File: src/rtl/axi_burst_master.sv
// rtl/axi_burst_master.sv - single-outstanding AXI4 INCR burst master; optional response checking via AXI_MASTER_RESP_CHECK_EN
module axi_burst_master #(
  parameter int DATA_WIDTH = 32,
  parameter int ADDR_WIDTH = 8,
  parameter int STRB_WIDTH = 4,
  parameter int ID_WIDTH   = 8
) (
  input  logic                  clk,
  input  logic                  rst_n,
  // command
  input  logic                  cmd_valid,
  output logic                  cmd_ready,
  input  logic                  cmd_write,
  input  logic [ADDR_WIDTH-1:0] cmd_addr,
  input  logic [7:0]            cmd_len,
  input  logic [ID_WIDTH-1:0]   cmd_id,
  // write stream
  input  logic [DATA_WIDTH-1:0] wr_data,
  input  logic [STRB_WIDTH-1:0] wr_strb,
  input  logic                  wr_valid,
  output logic                  wr_ready,
  // read stream
  output logic [DATA_WIDTH-1:0] rd_data,
  output logic                  rd_last,
  output logic                  rd_valid,
  input  logic                  rd_ready,
  // completion
  output logic                  done,
  output logic                  done_err,
  // AW
  output logic [ID_WIDTH-1:0]   m_axi_awid,
  output logic [ADDR_WIDTH-1:0] m_axi_awaddr,
  output logic [7:0]            m_axi_awlen,
  output logic [2:0]            m_axi_awsize,
  output logic [1:0]            m_axi_awburst,
  output logic                  m_axi_awlock,
  output logic [3:0]            m_axi_awcache,
  output logic [2:0]            m_axi_awprot,
  output logic                  m_axi_awvalid,
  input  logic                  m_axi_awready,
  // W
  output logic [DATA_WIDTH-1:0] m_axi_wdata,
  output logic [STRB_WIDTH-1:0] m_axi_wstrb,
  output logic                  m_axi_wlast,
  output logic                  m_axi_wvalid,
  input  logic                  m_axi_wready,
  // B
  input  logic [ID_WIDTH-1:0]   m_axi_bid,
  input  logic [1:0]            m_axi_bresp,
  input  logic                  m_axi_bvalid,
  output logic                  m_axi_bready,
  // AR
  output logic [ID_WIDTH-1:0]   m_axi_arid,
  output logic [ADDR_WIDTH-1:0] m_axi_araddr,
  output logic [7:0]            m_axi_arlen,
  output logic [2:0]            m_axi_arsize,
  output logic [1:0]            m_axi_arburst,
  output logic                  m_axi_arlock,
  output logic [3:0]            m_axi_arcache,
  output logic [2:0]            m_axi_arprot,
  output logic                  m_axi_arvalid,
  input  logic                  m_axi_arready,
  // R
  input  logic [ID_WIDTH-1:0]   m_axi_rid,
  input  logic [DATA_WIDTH-1:0] m_axi_rdata,
  input  logic [1:0]            m_axi_rresp,
  input  logic                  m_axi_rlast,
  input  logic                  m_axi_rvalid,
  output logic                  m_axi_rready
);

  localparam logic [2:0] AXSIZE = 3'($clog2(STRB_WIDTH));

  typedef enum logic [2:0] {S_IDLE, S_AW, S_W, S_B, S_AR, S_R} state_t;

  state_t                state, state_nx;
  logic [ADDR_WIDTH-1:0] addr_q;
  logic [7:0]            len_q;
  logic [7:0]            cnt_q;
  logic [ID_WIDTH-1:0]   id_q;
  logic                  init_q;   // holds cmd_ready low until the first edge after reset
  logic                  done_q;
  logic                  cmd_hs, w_hs, b_hs, r_hs, burst_end;

  assign cmd_hs    = cmd_valid & cmd_ready;
  assign w_hs      = m_axi_wvalid & m_axi_wready;
  assign b_hs      = m_axi_bvalid & m_axi_bready;
  assign r_hs      = m_axi_rvalid & m_axi_rready;
  assign burst_end = b_hs | (r_hs & m_axi_rlast);

  // Address channels always present the latched command; only valid depends on state
  assign m_axi_awid    = id_q;
  assign m_axi_awaddr  = addr_q;
  assign m_axi_awlen   = len_q;
  assign m_axi_awsize  = AXSIZE;
  assign m_axi_awburst = 2'b01;
  assign m_axi_awlock  = 1'b0;
  assign m_axi_awcache = 4'b0011;
  assign m_axi_awprot  = 3'b000;
  assign m_axi_arid    = id_q;
  assign m_axi_araddr  = addr_q;
  assign m_axi_arlen   = len_q;
  assign m_axi_arsize  = AXSIZE;
  assign m_axi_arburst = 2'b01;
  assign m_axi_arlock  = 1'b0;
  assign m_axi_arcache = 4'b0011;
  assign m_axi_arprot  = 3'b000;

  assign m_axi_wdata = wr_data;
  assign m_axi_wstrb = wr_strb;
  assign rd_data     = m_axi_rdata;
  assign done        = done_q;

  // Burst sequencer: next state plus all handshake gating for the current state
  always_comb begin
    state_nx      = state;
    cmd_ready     = 1'b0;
    m_axi_awvalid = 1'b0;
    m_axi_arvalid = 1'b0;
    m_axi_wvalid  = 1'b0;
    m_axi_wlast   = 1'b0;
    wr_ready      = 1'b0;
    m_axi_bready  = 1'b0;
    rd_valid      = 1'b0;
    rd_last       = 1'b0;
    m_axi_rready  = 1'b0;
    case (state)
      S_IDLE: begin
        cmd_ready = init_q;
        if (cmd_valid && init_q) state_nx = cmd_write ? S_AW : S_AR;
      end
      S_AW: begin
        m_axi_awvalid = 1'b1;
        if (m_axi_awready) state_nx = S_W;
      end
      S_W: begin
        m_axi_wvalid = wr_valid;
        wr_ready     = m_axi_wready;
        m_axi_wlast  = (cnt_q == 8'd0);
        if (wr_valid && m_axi_wready && cnt_q == 8'd0) state_nx = S_B;
      end
      S_B: begin
        m_axi_bready = 1'b1;
        if (m_axi_bvalid) state_nx = S_IDLE;
      end
      S_AR: begin
        m_axi_arvalid = 1'b1;
        if (m_axi_arready) state_nx = S_R;
      end
      S_R: begin
        rd_valid     = m_axi_rvalid;
        rd_last      = m_axi_rlast;
        m_axi_rready = rd_ready;
        if (m_axi_rvalid && rd_ready && m_axi_rlast) state_nx = S_IDLE;
      end
      default: state_nx = S_IDLE;
    endcase
  end

  // State, latched command fields, beat counter and the registered done pulse
  always_ff @(posedge clk or negedge rst_n) begin
    if (!rst_n) begin
      state  <= S_IDLE;
      addr_q <= '0;
      len_q  <= '0;
      id_q   <= '0;
      cnt_q  <= '0;
      init_q <= 1'b0;
      done_q <= 1'b0;
    end else begin
      state  <= state_nx;
      init_q <= 1'b1;
      done_q <= burst_end;
      if (cmd_hs) begin
        addr_q <= cmd_addr;
        len_q  <= cmd_len;
        id_q   <= cmd_id;
        cnt_q  <= cmd_len;
      end else if (w_hs || r_hs) begin
        cnt_q <= cnt_q - 8'd1;
      end
    end
  end

`ifdef AXI_MASTER_RESP_CHECK_EN
  logic err_q, done_err_q, beat_err;

  // Flags a bad response, foreign ID or misplaced rlast on the current handshake
  always_comb begin
    beat_err = 1'b0;
    if (b_hs)
      beat_err = (m_axi_bresp != 2'b00) || (m_axi_bid != id_q);
    else if (r_hs)
      beat_err = (m_axi_rresp != 2'b00) || (m_axi_rid != id_q) ||
                 (m_axi_rlast != (cnt_q == 8'd0));
  end

  // Sticky error for the burst in flight, reported alongside done
  always_ff @(posedge clk or negedge rst_n) begin
    if (!rst_n) begin
      err_q      <= 1'b0;
      done_err_q <= 1'b0;
    end else begin
      if (cmd_hs) err_q <= 1'b0;
      else if (beat_err) err_q <= 1'b1;
      done_err_q <= burst_end & (err_q | beat_err);
    end
  end

  assign done_err = done_err_q;
`else
  logic unused_resp;
  assign unused_resp = ^{m_axi_bid, m_axi_bresp, m_axi_rid, m_axi_rresp};
  assign done_err    = 1'b0;
`endif

endmodule

File: config.mk
export PLATFORM = asap7
export DESIGN_NAME = axi_burst_master
export DESIGN_NICKNAME = d
export VERILOG_FILES = /design/src/rtl/axi_burst_master.sv
export SDC_FILE = /design/constraint.sdc
export NUM_CORES = 1
export LEC_CHECK = 0
export BUFFER_PORTS_ARGS = -buffer_cell BUFx2_ASAP7_75t_R
export CAP_MARGIN = 20
export CORE_UTILIZATION = 40
export CORNER = BC
export CTS_CLUSTER_SIZE = 12
export DETAILED_ROUTE_END_ITERATION = 12
export PLACE_DENSITY = 0.84
export SYNTH_ARGS = -nofsm -noshare
export SYNTH_HDL_FRONTEND = slang
export SYNTH_SLANG_ARGS = --single-unit
File: constraint.sdc
# times in ps, capacitances in fF
create_clock -name clk -period 220 [get_ports clk]
set_clock_uncertainty 20 [all_clocks]
set_input_delay 22 -clock clk [delete_from_list [all_inputs] [get_ports clk]]
set_output_delay 22 -clock clk [all_outputs]
set_load 2 [all_outputs]
==> results.json, run 1 <==
{
  "hold_start": "cmd_len[6]",
  "io_pins": 278,
  "synth_area_per_cell_sq_um": 0.116,
  "placementRows": 35,
  "diodes": 0,
  "peakVddDrop_mv": 6.88,
  "root_buffer": "BUFx2",
  "fin_tns_setup_ps": 0,
  "drt-initial-drc-count": 47,
  "clk_pin_slew_ps": 24,
  "power_density_nw_per_um2": 32900,
  "die_w_um": 11.7,
  "grt_pass1_wl_mm": 1.31,
  "num_vias": 2939,
  "clkLatencyLatePin_ps": 38,
  "firstDrtPassIters": 3,
  "status": "complete, no violations",
  "viasPerCell": 5.77,
  "rsz0062_at_grt": "yes",
  "critPathMaxFanout": 2,
  "place_hpwl_um": 597,
  "ys_seq_area_share_pct": 37.1,
  "die_y_um": 11.7,
  "required_ps": 178,
  "timing.rr.start": "state[0]$_DFFE_PN0P_",
  "areaGrowthSynthToFinish_pct": 23.6,
  "nets": 562,
  "yosys_register_bits": 37,
  "whs_ps": 1.21,
  "multi_input_area_sq_um": 12.3,
  "fin_crit_sh_pct": 98.2,
  "seq_area_sq_um": 14.0,
  "relSlewSlack_pct": 63.0,
  "path_class": "flop to primary output",
  "fillers": 454,
  "finalSetupViolCount": 0,
  "grt.total_usage_pct": 7.17,
  "wl_per_cell_um": 1.61,
  "startpoint": "cnt_q[3]$_DFFE_PN0P_",
  "routabilityCongestion": 0.505,
  "synthesis.area_sq_um": 37.8,
  "end_kind": "primary output",
  "p_leak_uw": 0.0236,
  "async_flop_share_pct": 100,
  "grt_pass1_vias": 2960,
  "ant_nets": 0,
  "drv_slew": 0,
  "gr-total-overflow": 0,
  "coreArea_sq_um": 91.3,
  "layout-drive-gt1-share_pct": 53.1,
  "drc": 0,
  "arrival_ps": 174,
  "tritoncts": "built",
  "cts_buffer_depth": 2,
  "start_util_pct": 41.4,
  "startpoint_type": "flop",
  "clock-sinks": 37,
  "fmax_mhz": 4630,
  "numPortBuffers": 94,
  "yosysWarnings": 1,
  "cts_buffers": 5,
  "htreeDepth": 2,
  "hold_viol_final": 0,
  "synth_cell_types": 33,
  "wirelength_um": 820,
  "synth_ff_type": "DFFASRHQNx1",
  "grt_max_degree": 38,
  "dieArea_sq_um": 137,
  "cap_violations": 0,
  "period_needed_ps": 216,
  "hp-class": "input port to flop",
  "syn_inst": 326,
  "worst_pin_slew_ps": 118
}
## metal layers
| layer | track usage, % | wire length [um] | part of all wire [%] |
|---|---|---|---|
| M2 | 12.9 | 263 | 32 |
| M3 | 14.8 | 376 | 46 |
| M4 | 3.56 | 107 | 13 |
| M5 | 3.32 | 68 | 8.3 |
| M6 | 0.883 | 5 | 0.61 |
| M7 | 0 | 0 | 0 |
## flip-flops by register name, summed over array words and instances, names as in the netlist
register and flops:
m_axi_araddr 8, state 3, m_axi_arlen 8, init_q 1, done 1, m_axi_arid 8
cnt_q 8
## worst max-delay path: stages, from the launching register on
cell	delay, ps
DFFASRHQNx1	47
AND4x2	28
AND4x2	28
AND3x1	19
BUFx3	14
## power breakdown
group | total, uW | switching, uW | internal, uW
Clock | 185 | 82.6 | 102
Combinational | 883 | 448 | 435
Sequential | 472 | 63.3 | 409
## final timing paths
path	to	slack, ps	cells after the start
setup / recovery	m_axi_wlast	4	4
hold / removal	m_axi_arlen[6]$_DFFE_PN0P_	1	5
setup reg to reg	cnt_q[0]$_DFFE_PN0P_	6	6
hold reg to reg	m_axi_arlen[1]$_DFFE_PN0P_	18	1
max in group asynchronous	m_axi_araddr[4]$_DFFE_PN0P_	151	3
min in group asynchronous	m_axi_arlen[4]$_DFFE_PN0P_	6	3
## Yosys cell counts (3+ instances only)
cell type,n,area (sq um)
INVx1,35,1.53
OAI22x1,3,0.437
OAI21x1,5,0.583
AND2x2,26,2.27
BUFx2,121,8.82
AND4x1,6,0.612
BUFx3,4,0.350
AND3x1,13,1.14
NAND2x1,6,0.525
AO32x1,3,0.350
OA21x2,8,0.816
NOR2x2,3,0.437
AO21x1,27,2.36
BUFx6f,5,0.729
DFFASRHQNx1,37,14.0
## metrics by stage
stage / cell area (sq um) / setup slack (ps) / cells / power [uW] / utilization [%]
3_3_place_gp: 40.9 / 11.4 / 437 / 1290 / 44.7
4_1_cts: 46.3 / 1.44 / 506 / 1530 / 50.7
5_1_grt: 46.7 / -2.10 / 509 / 1600 / 51.2
2_1_floorplan: 40.6 / 19.3 / 389 / 1160 / -
6_report: 46.7 / 4.03 / 509 / 1540 / 51.2
3_5_place_dp: 40.9 / 9.07 / 437 / 1310 / 44.7
## timing repair
action                                  in CTS  in global routing
hold buffers                                57                  0
pin swaps                                    1                  2
resized for setup                            3                  4
endpoints found under the setup margin       1                  7
hold endpoints to repair                    71                  0
setup buffers                                4                  2
cloned                                       0                  1
## logic make-up (layout without fill, tap and decap cells)
logic type      count (synthesis)  after routing  synth area share (%)
buf+inv                       166            216                  30.4
simple gates                   67             67                  17.3
compound gates                 54             54                  15.0
other cells                     2             65                 0.231
flops                          37             37                  37.1
## final cells by class
cell class,instances,area share (%)
clock buffers,8,2.03
well taps,70,4.37
repair buffers,172,27.8
tie cells,65,6.08
flip-flops and latches,37,30.0
multi-input cells,121,26.3
inverters,36,3.43
## cell usage in the layout (no fill, tap or decap), types with 6 or more instances in the layout
master	count
NAND2x1	6
AO21x1	27
BUFx2	155
OA21x2	8
DFFASRHQNx1	37
INVx1	34
BUFx3	20
TIELOx1	19
AND3x1	12
TIEHIx1	46
AND2x2	26
(Power assumes the default switching activity.)
==> inputs of run 2 (changes only) <==
==> constraint.sdc (replaced) <==
# times in ps, capacitances in fF
create_clock -name clk -period 220 [get_ports clk]
set_clock_uncertainty 20 [all_clocks]
set_input_delay 11 -clock clk [delete_from_list [all_inputs] [get_ports clk]]
set_output_delay 11 -clock clk [all_outputs]
set_load 2 [all_outputs]
==> results.json, run 2 (synthesis results as in run 1) <==
{
  "cp_slowest_stage_delay_ps": 57,
  "fmax_mhz": 4600,
  "die_w_um": 11.7,
  "areaGrowthSynthToFinish_pct": 28.5,
  "grt_max_degree": 38,
  "wl_per_cell_um": 1.57,
  "clkLatencyLatePin_ps": 39,
  "layout.cells.most_common": "BUFx2",
  "route.layer.m2.wl_um": 262,
  "final_design_area_no_fill_sq_um": 48.6,
  "cts_buffers": 5,
  "layout-drive-gt1-share_pct": 55.4,
  "fin_util_pct": 53.2,
  "cap_violations": 0,
  "root_buffer": "BUFx2",
  "layout_common_cells": "BUFx2, TIEHIx1, DFFASRHQNx1",
  "power_uw": 1510,
  "finalSetupViolCount": 0,
  "peakVddDrop_mv": 6.71,
  "firstDrtPassIters": 4,
  "rsz0062_at_grt": "yes",
  "wirelength_um": 846,
  "postPlaceCellArea_sq_um": 40.9,
  "period_needed_ps": 217,
  "cp_slowest_cell": "DFFASRHQNx1",
  "num_vias": 3061,
  "cp_top_family": "simple AND/OR/NAND/NOR gates",
  "die_y_um": 11.7,
  "fin_crit_sh_pct": 98.8,
  "nets": 592,
  "diodes": 0,
  "drc": 0,
  "routabilityCongestion": 0.508,
  "grt_pass1_vias": 3068,
  "placementRows": 35,
  "clk_pin_slew_ps": 27,
  "relSlewSlack_pct": 61.5,
  "viasPerCell": 5.68,
  "drt-initial-drc-count": 45,
  "start_util_pct": 41.4,
  "place_hpwl_um": 593,
  "crit_buf_inv": 1,
  "dieArea_sq_um": 137,
  "seq_area_sq_um": 14.0,
  "finalNonFillerCells": 539,
  "gr-total-overflow": 0,
  "grt.total_usage_pct": 7.41,
  "arrival_ps": 232,
  "wl_m3_um": 404,
  "cts_buffer_depth": 2,
  "drv_slew": 0,
  "fillers": 480,
  "clock-sinks": 37,
  "grt_pass1_wl_mm": 1.33,
  "wl_m4_um": 108,
  "critPathMaxFanout": 20,
  "coreArea_sq_um": 91.3,
  "startpoint_type": "flop",
  "tritoncts": "built",
  "end_kind": "flop",
  "required_ps": 235,
  "numPortBuffers": 94,
  "ant_nets": 0,
  "top_layer_used": "M6",
  "worst_pin_slew_ps": 123,
  "htreeDepth": 2,
  "multi_input_area_sq_um": 12.2,
  "crit_chain": "NAND2x1 > OR4x1 > BUFx3 > OA21x2 > OA22x2",
  "p_leak_uw": 0.0251,
  "status": "complete, no violations",
  "path_class": "flop to flop",
  "hp-class": "input port to flop",
  "power_density_nw_per_um2": 31100,
  "hold_viol_final": 0,
  "placed_cells": 437,
  "io_pins": 278
}
run 2: cell count changes in the layout (fill, tap and decap cells not counted), sizes merged:
| cell | before | now |
|---|---|---|
| BUF | 180 | 209 |
| INV | 36 | 37 |
run 2: worst reg2reg max path: cells and delay by family, from the launching register on:
kind	cells	stage delay (ps)
flip-flops	1	57
AND/OR/NAND/NOR	2	59
buffers and inverters	1	35
AO/OA/AOI/OAI	2	42
run 2: path summary, 6_finish.rpt:
| check | cells past startpoint | slack [ps] | to | from |
|---|---|---|---|---|
| max | 5 | 3 | cnt_q[0]$_DFFE_PN0P_ | state[1]$_DFFE_PN0P_ |
| min | 6 | 0.8 | cnt_q[7]$_DFFE_PN0P_ | cmd_len[7] |
| max reg2reg | 5 | 3 | cnt_q[0]$_DFFE_PN0P_ | state[1]$_DFFE_PN0P_ |
| min reg2reg | 1 | 19 | m_axi_arlen[6]$_DFFE_PN0P_ | m_axi_arlen[6]$_DFFE_PN0P_ |
| max in group asynchronous | 4 | 149 | m_axi_arid[3]$_DFFE_PN0P_ | rst_n |
| min in group asynchronous | 4 | 5 | cnt_q[7]$_DFFE_PN0P_ | rst_n |
run 2: area by class of cell:
cell class | instances | share of cell area, %
timing repair buffer | 202 | 31.2
sequential | 37 | 28.9
multi-input combinational | 121 | 25.2
tie | 65 | 5.85
tap | 70 | 4.20
inverter | 36 | 3.27
clock buffer | 7 | 1.26
clock inverter | 1 | 0.150
run 2: repair_timing:
item	CTS	global route
hold buffers	87	0
gates resized for setup	2	1
hold endpoints to repair	73	0
gates cloned	0	1
pin swaps	1	3
endpoints found under the setup margin	1	17
setup buffers	2	4
run 2: report_power, final:
part / internal, uW / switching [uW] / leakage, uW
sequential: 409 / 64.0 / 0.00425
combinational: 444 / 453 / 0.0203
clock: 59.4 / 83.7 / 0.000462
run 2: layer usage:
metal | global-route usage (%) | vias up
M4 | 3.59 | 152
M6 | 0.883 | 0
M7 | 0 | -
M5 | 3.26 | 30
M2 | 13.4 | 1517
M3 | 15.5 | 224
M1 | - | 1138
run 2: stage by stage:
step	hold WS (ps)	worst slack, ps	TNS (ps)
floorplan	-25.9	19.3	0
global placement	2.04	11.4	0
detailed placement	2.04	6.96	0
CTS	0.388	0.0128	0
global route	0.226	-1.26	-1.26
finish	0.835	2.68	0
==> inputs of run 3 (changes only) <==
- BUFFER_PORTS_ARGS: -buffer_cell BUFx2_ASAP7_75t_R -> not set
- CORE_UTILIZATION: 40 -> 50
- DONT_BUFFER_PORTS: not set -> 1
- PLACE_DENSITY: 0.84 -> 0.68
==> results.json, run 3 (synthesis results as in run 1) <==
{
  "diodes": 0,
  "htreeDepth": 2,
  "end_kind": "flop",
  "finalSetupViolCount": 0,
  "cts_buffers": 5,
  "critPathMaxFanout": 14,
  "cap_violations": 0,
  "fin_crit_sh_pct": 98.2,
  "tritoncts": "built",
  "violations": "negative hold slack",
  "layout.cells.most_common": "BUFx2",
  "layout-drive-gt1-share_pct": 49.2,
  "clk_pin_slew_ps": 25,
  "root_buffer": "BUFx2",
  "power_uw": 1420,
  "gr-total-overflow": 0,
  "place_hpwl_um": 540,
  "nets": 538,
  "cell_internal_pwr_uw": 855,
  "fin_tns_setup_ps": 0,
  "wl_per_cell_um": 1.73,
  "finalNonFillerCells": 477,
  "clock-sinks": 37,
  "areaGrowthSynthToFinish_pct": 18.0,
  "die_w_um": 10.7,
  "fillers": 365,
  "dieArea_sq_um": 114,
  "placementRows": 31,
  "p_leak_uw": 0.0227,
  "p_sw_share_pct": 39.8,
  "routabilityCongestion": 0.555,
  "grt_max_degree": 38,
  "switchingPower_uw": 565,
  "hold_viol_final": 1,
  "period_needed_ps": 216,
  "rsz0062_at_grt": "yes",
  "hp-class": "input port to asynchronous set/reset pin",
  "fmax_mhz": 4630,
  "firstDrtPassIters": 2,
  "numPortBuffers": 0,
  "peakVddDrop_mv": 5.72,
  "status": "finished with violations",
  "layout_common_cells": "BUFx2, TIEHIx1, DFFASRHQNx1",
  "power_density_nw_per_um2": 31800,
  "power_frac_comb_pct": 53.9,
  "whs_ps": -0.0525,
  "grt.total_usage_pct": 8.27,
  "drc": 0,
  "fin_util_pct": 61.7,
  "startpoint_type": "flop",
  "drv_slew": 0,
  "pwr-share-seq_pct": 33.3,
  "path_class": "flop to flop",
  "arrival_ps": 221,
  "grt_pass1_wl_mm": 1.20,
  "wirelength_um": 824,
  "clkLatencyLatePin_ps": 38,
  "required_ps": 225,
  "grt_pass1_vias": 2561,
  "cts_buffer_depth": 2,
  "coreArea_sq_um": 72.3,
  "placed_cells": 337,
  "ant_nets": 0,
  "viasPerCell": 5.98,
  "start_util_pct": 52.3,
  "io_pins": 278,
  "drt-initial-drc-count": 51,
  "worst_pin_slew_ps": 139,
  "pwr-share-clk_pct": 12.8,
  "relSlewSlack_pct": 56.5,
  "die_y_um": 10.7,
  "num_vias": 2854
}
run 3: cell count changes in the layout (fill, tap and decap cells not counted):
cell    change
BUFx2      -57
BUFx3       +3
AND4x1      +2
AND4x2      -2
BUFx12      +2
BUFx6f      +2
BUFx10      -1
BUFx4       -1
BUFx8       -1
INVx3       -1
run 3: final cells by class:
class / count / area, sq um / area share (%)
tie cells: 65 / 2.84 / 6.37
clock buffers: 8 / 0.904 / 2.02
repair buffers: 148 / 11.3 / 25.2
flip-flops and latches: 37 / 14.0 / 31.4
well taps: 62 / 1.81 / 4.05
inverters: 36 / 1.59 / 3.56
multi-input cells: 121 / 12.2 / 27.4
run 3: power by group through the flow:
stage / logic [uW] / registers [uW] / clock network, uW
finish: 765 / 472 / 182
global route: 800 / 479 / 193
CTS: 731 / 471 / 185
detailed placement: 622 / 479 / 0
global placement: 618 / 479 / 0
floorplan: 682 / 482 / 0
run 3: layer usage:
| metal | global-route usage, % | vias to the layer above | share of wire, % | wire, um |
|---|---|---|---|---|
| M2 | 14.3 | 1402 | 30 | 244 |
| M1 | - | 1030 | - | - |
| M3 | 15.1 | 228 | 42 | 346 |
| M4 | 7.00 | 164 | 18 | 146 |
| M7 | 0 | - | 0 | 0 |
| M6 | 0.919 | 0 | 0.61 | 5 |
| M5 | 4.20 | 30 | 9.8 | 81 |
run 3: critical path: stages, from the launching register on:
cell and delay, ps:
DFFASRHQNx1 45, INVx1 14, AND5x1 42, BUFx6f 23
AND2x2 18, BUFx2 12, AO21x1 11, BUFx2 13
run 3: metrics by stage:
stage	worst slack, ps	cell area [sq um]
detailed placement	10.4	34.0
floorplan	19.3	40.6
CTS	3.15	42.3
global route	-2.15	44.6
finish	4.07	44.6
global placement	11.4	34.0
run 3: what timing repair did:
item | CTS | global route
hold buffers | 101 | 26
setup buffers | 0 | 5
resized for setup | 0 | 3
hold endpoints to repair | 73 | 28
endpoints found under the setup margin | 0 | 18
run 3: worst paths after layout:
check / from / slack, ps / depth (start not counted) / endpoint
worst max register to register: init_q$_DFF_PN0_ / 4 / 7 / m_axi_araddr[5]$_DFFE_PN0P_
worst max-delay path: init_q$_DFF_PN0_ / 4 / 7 / m_axi_araddr[5]$_DFFE_PN0P_
worst min register to register: cnt_q[6]$_DFFE_PN0P_ / 19 / 1 / cnt_q[6]$_DFFE_PN0P_
worst min-delay path: rst_n / -0.05 / 4 / m_axi_arid[3]$_DFFE_PN0P_
min in group clk: cmd_len[6] / 1 / 6 / m_axi_arlen[6]$_DFFE_PN0P_
max in group asynchronous: rst_n / 143 / 4 / m_axi_arid[6]$_DFFE_PN0P_
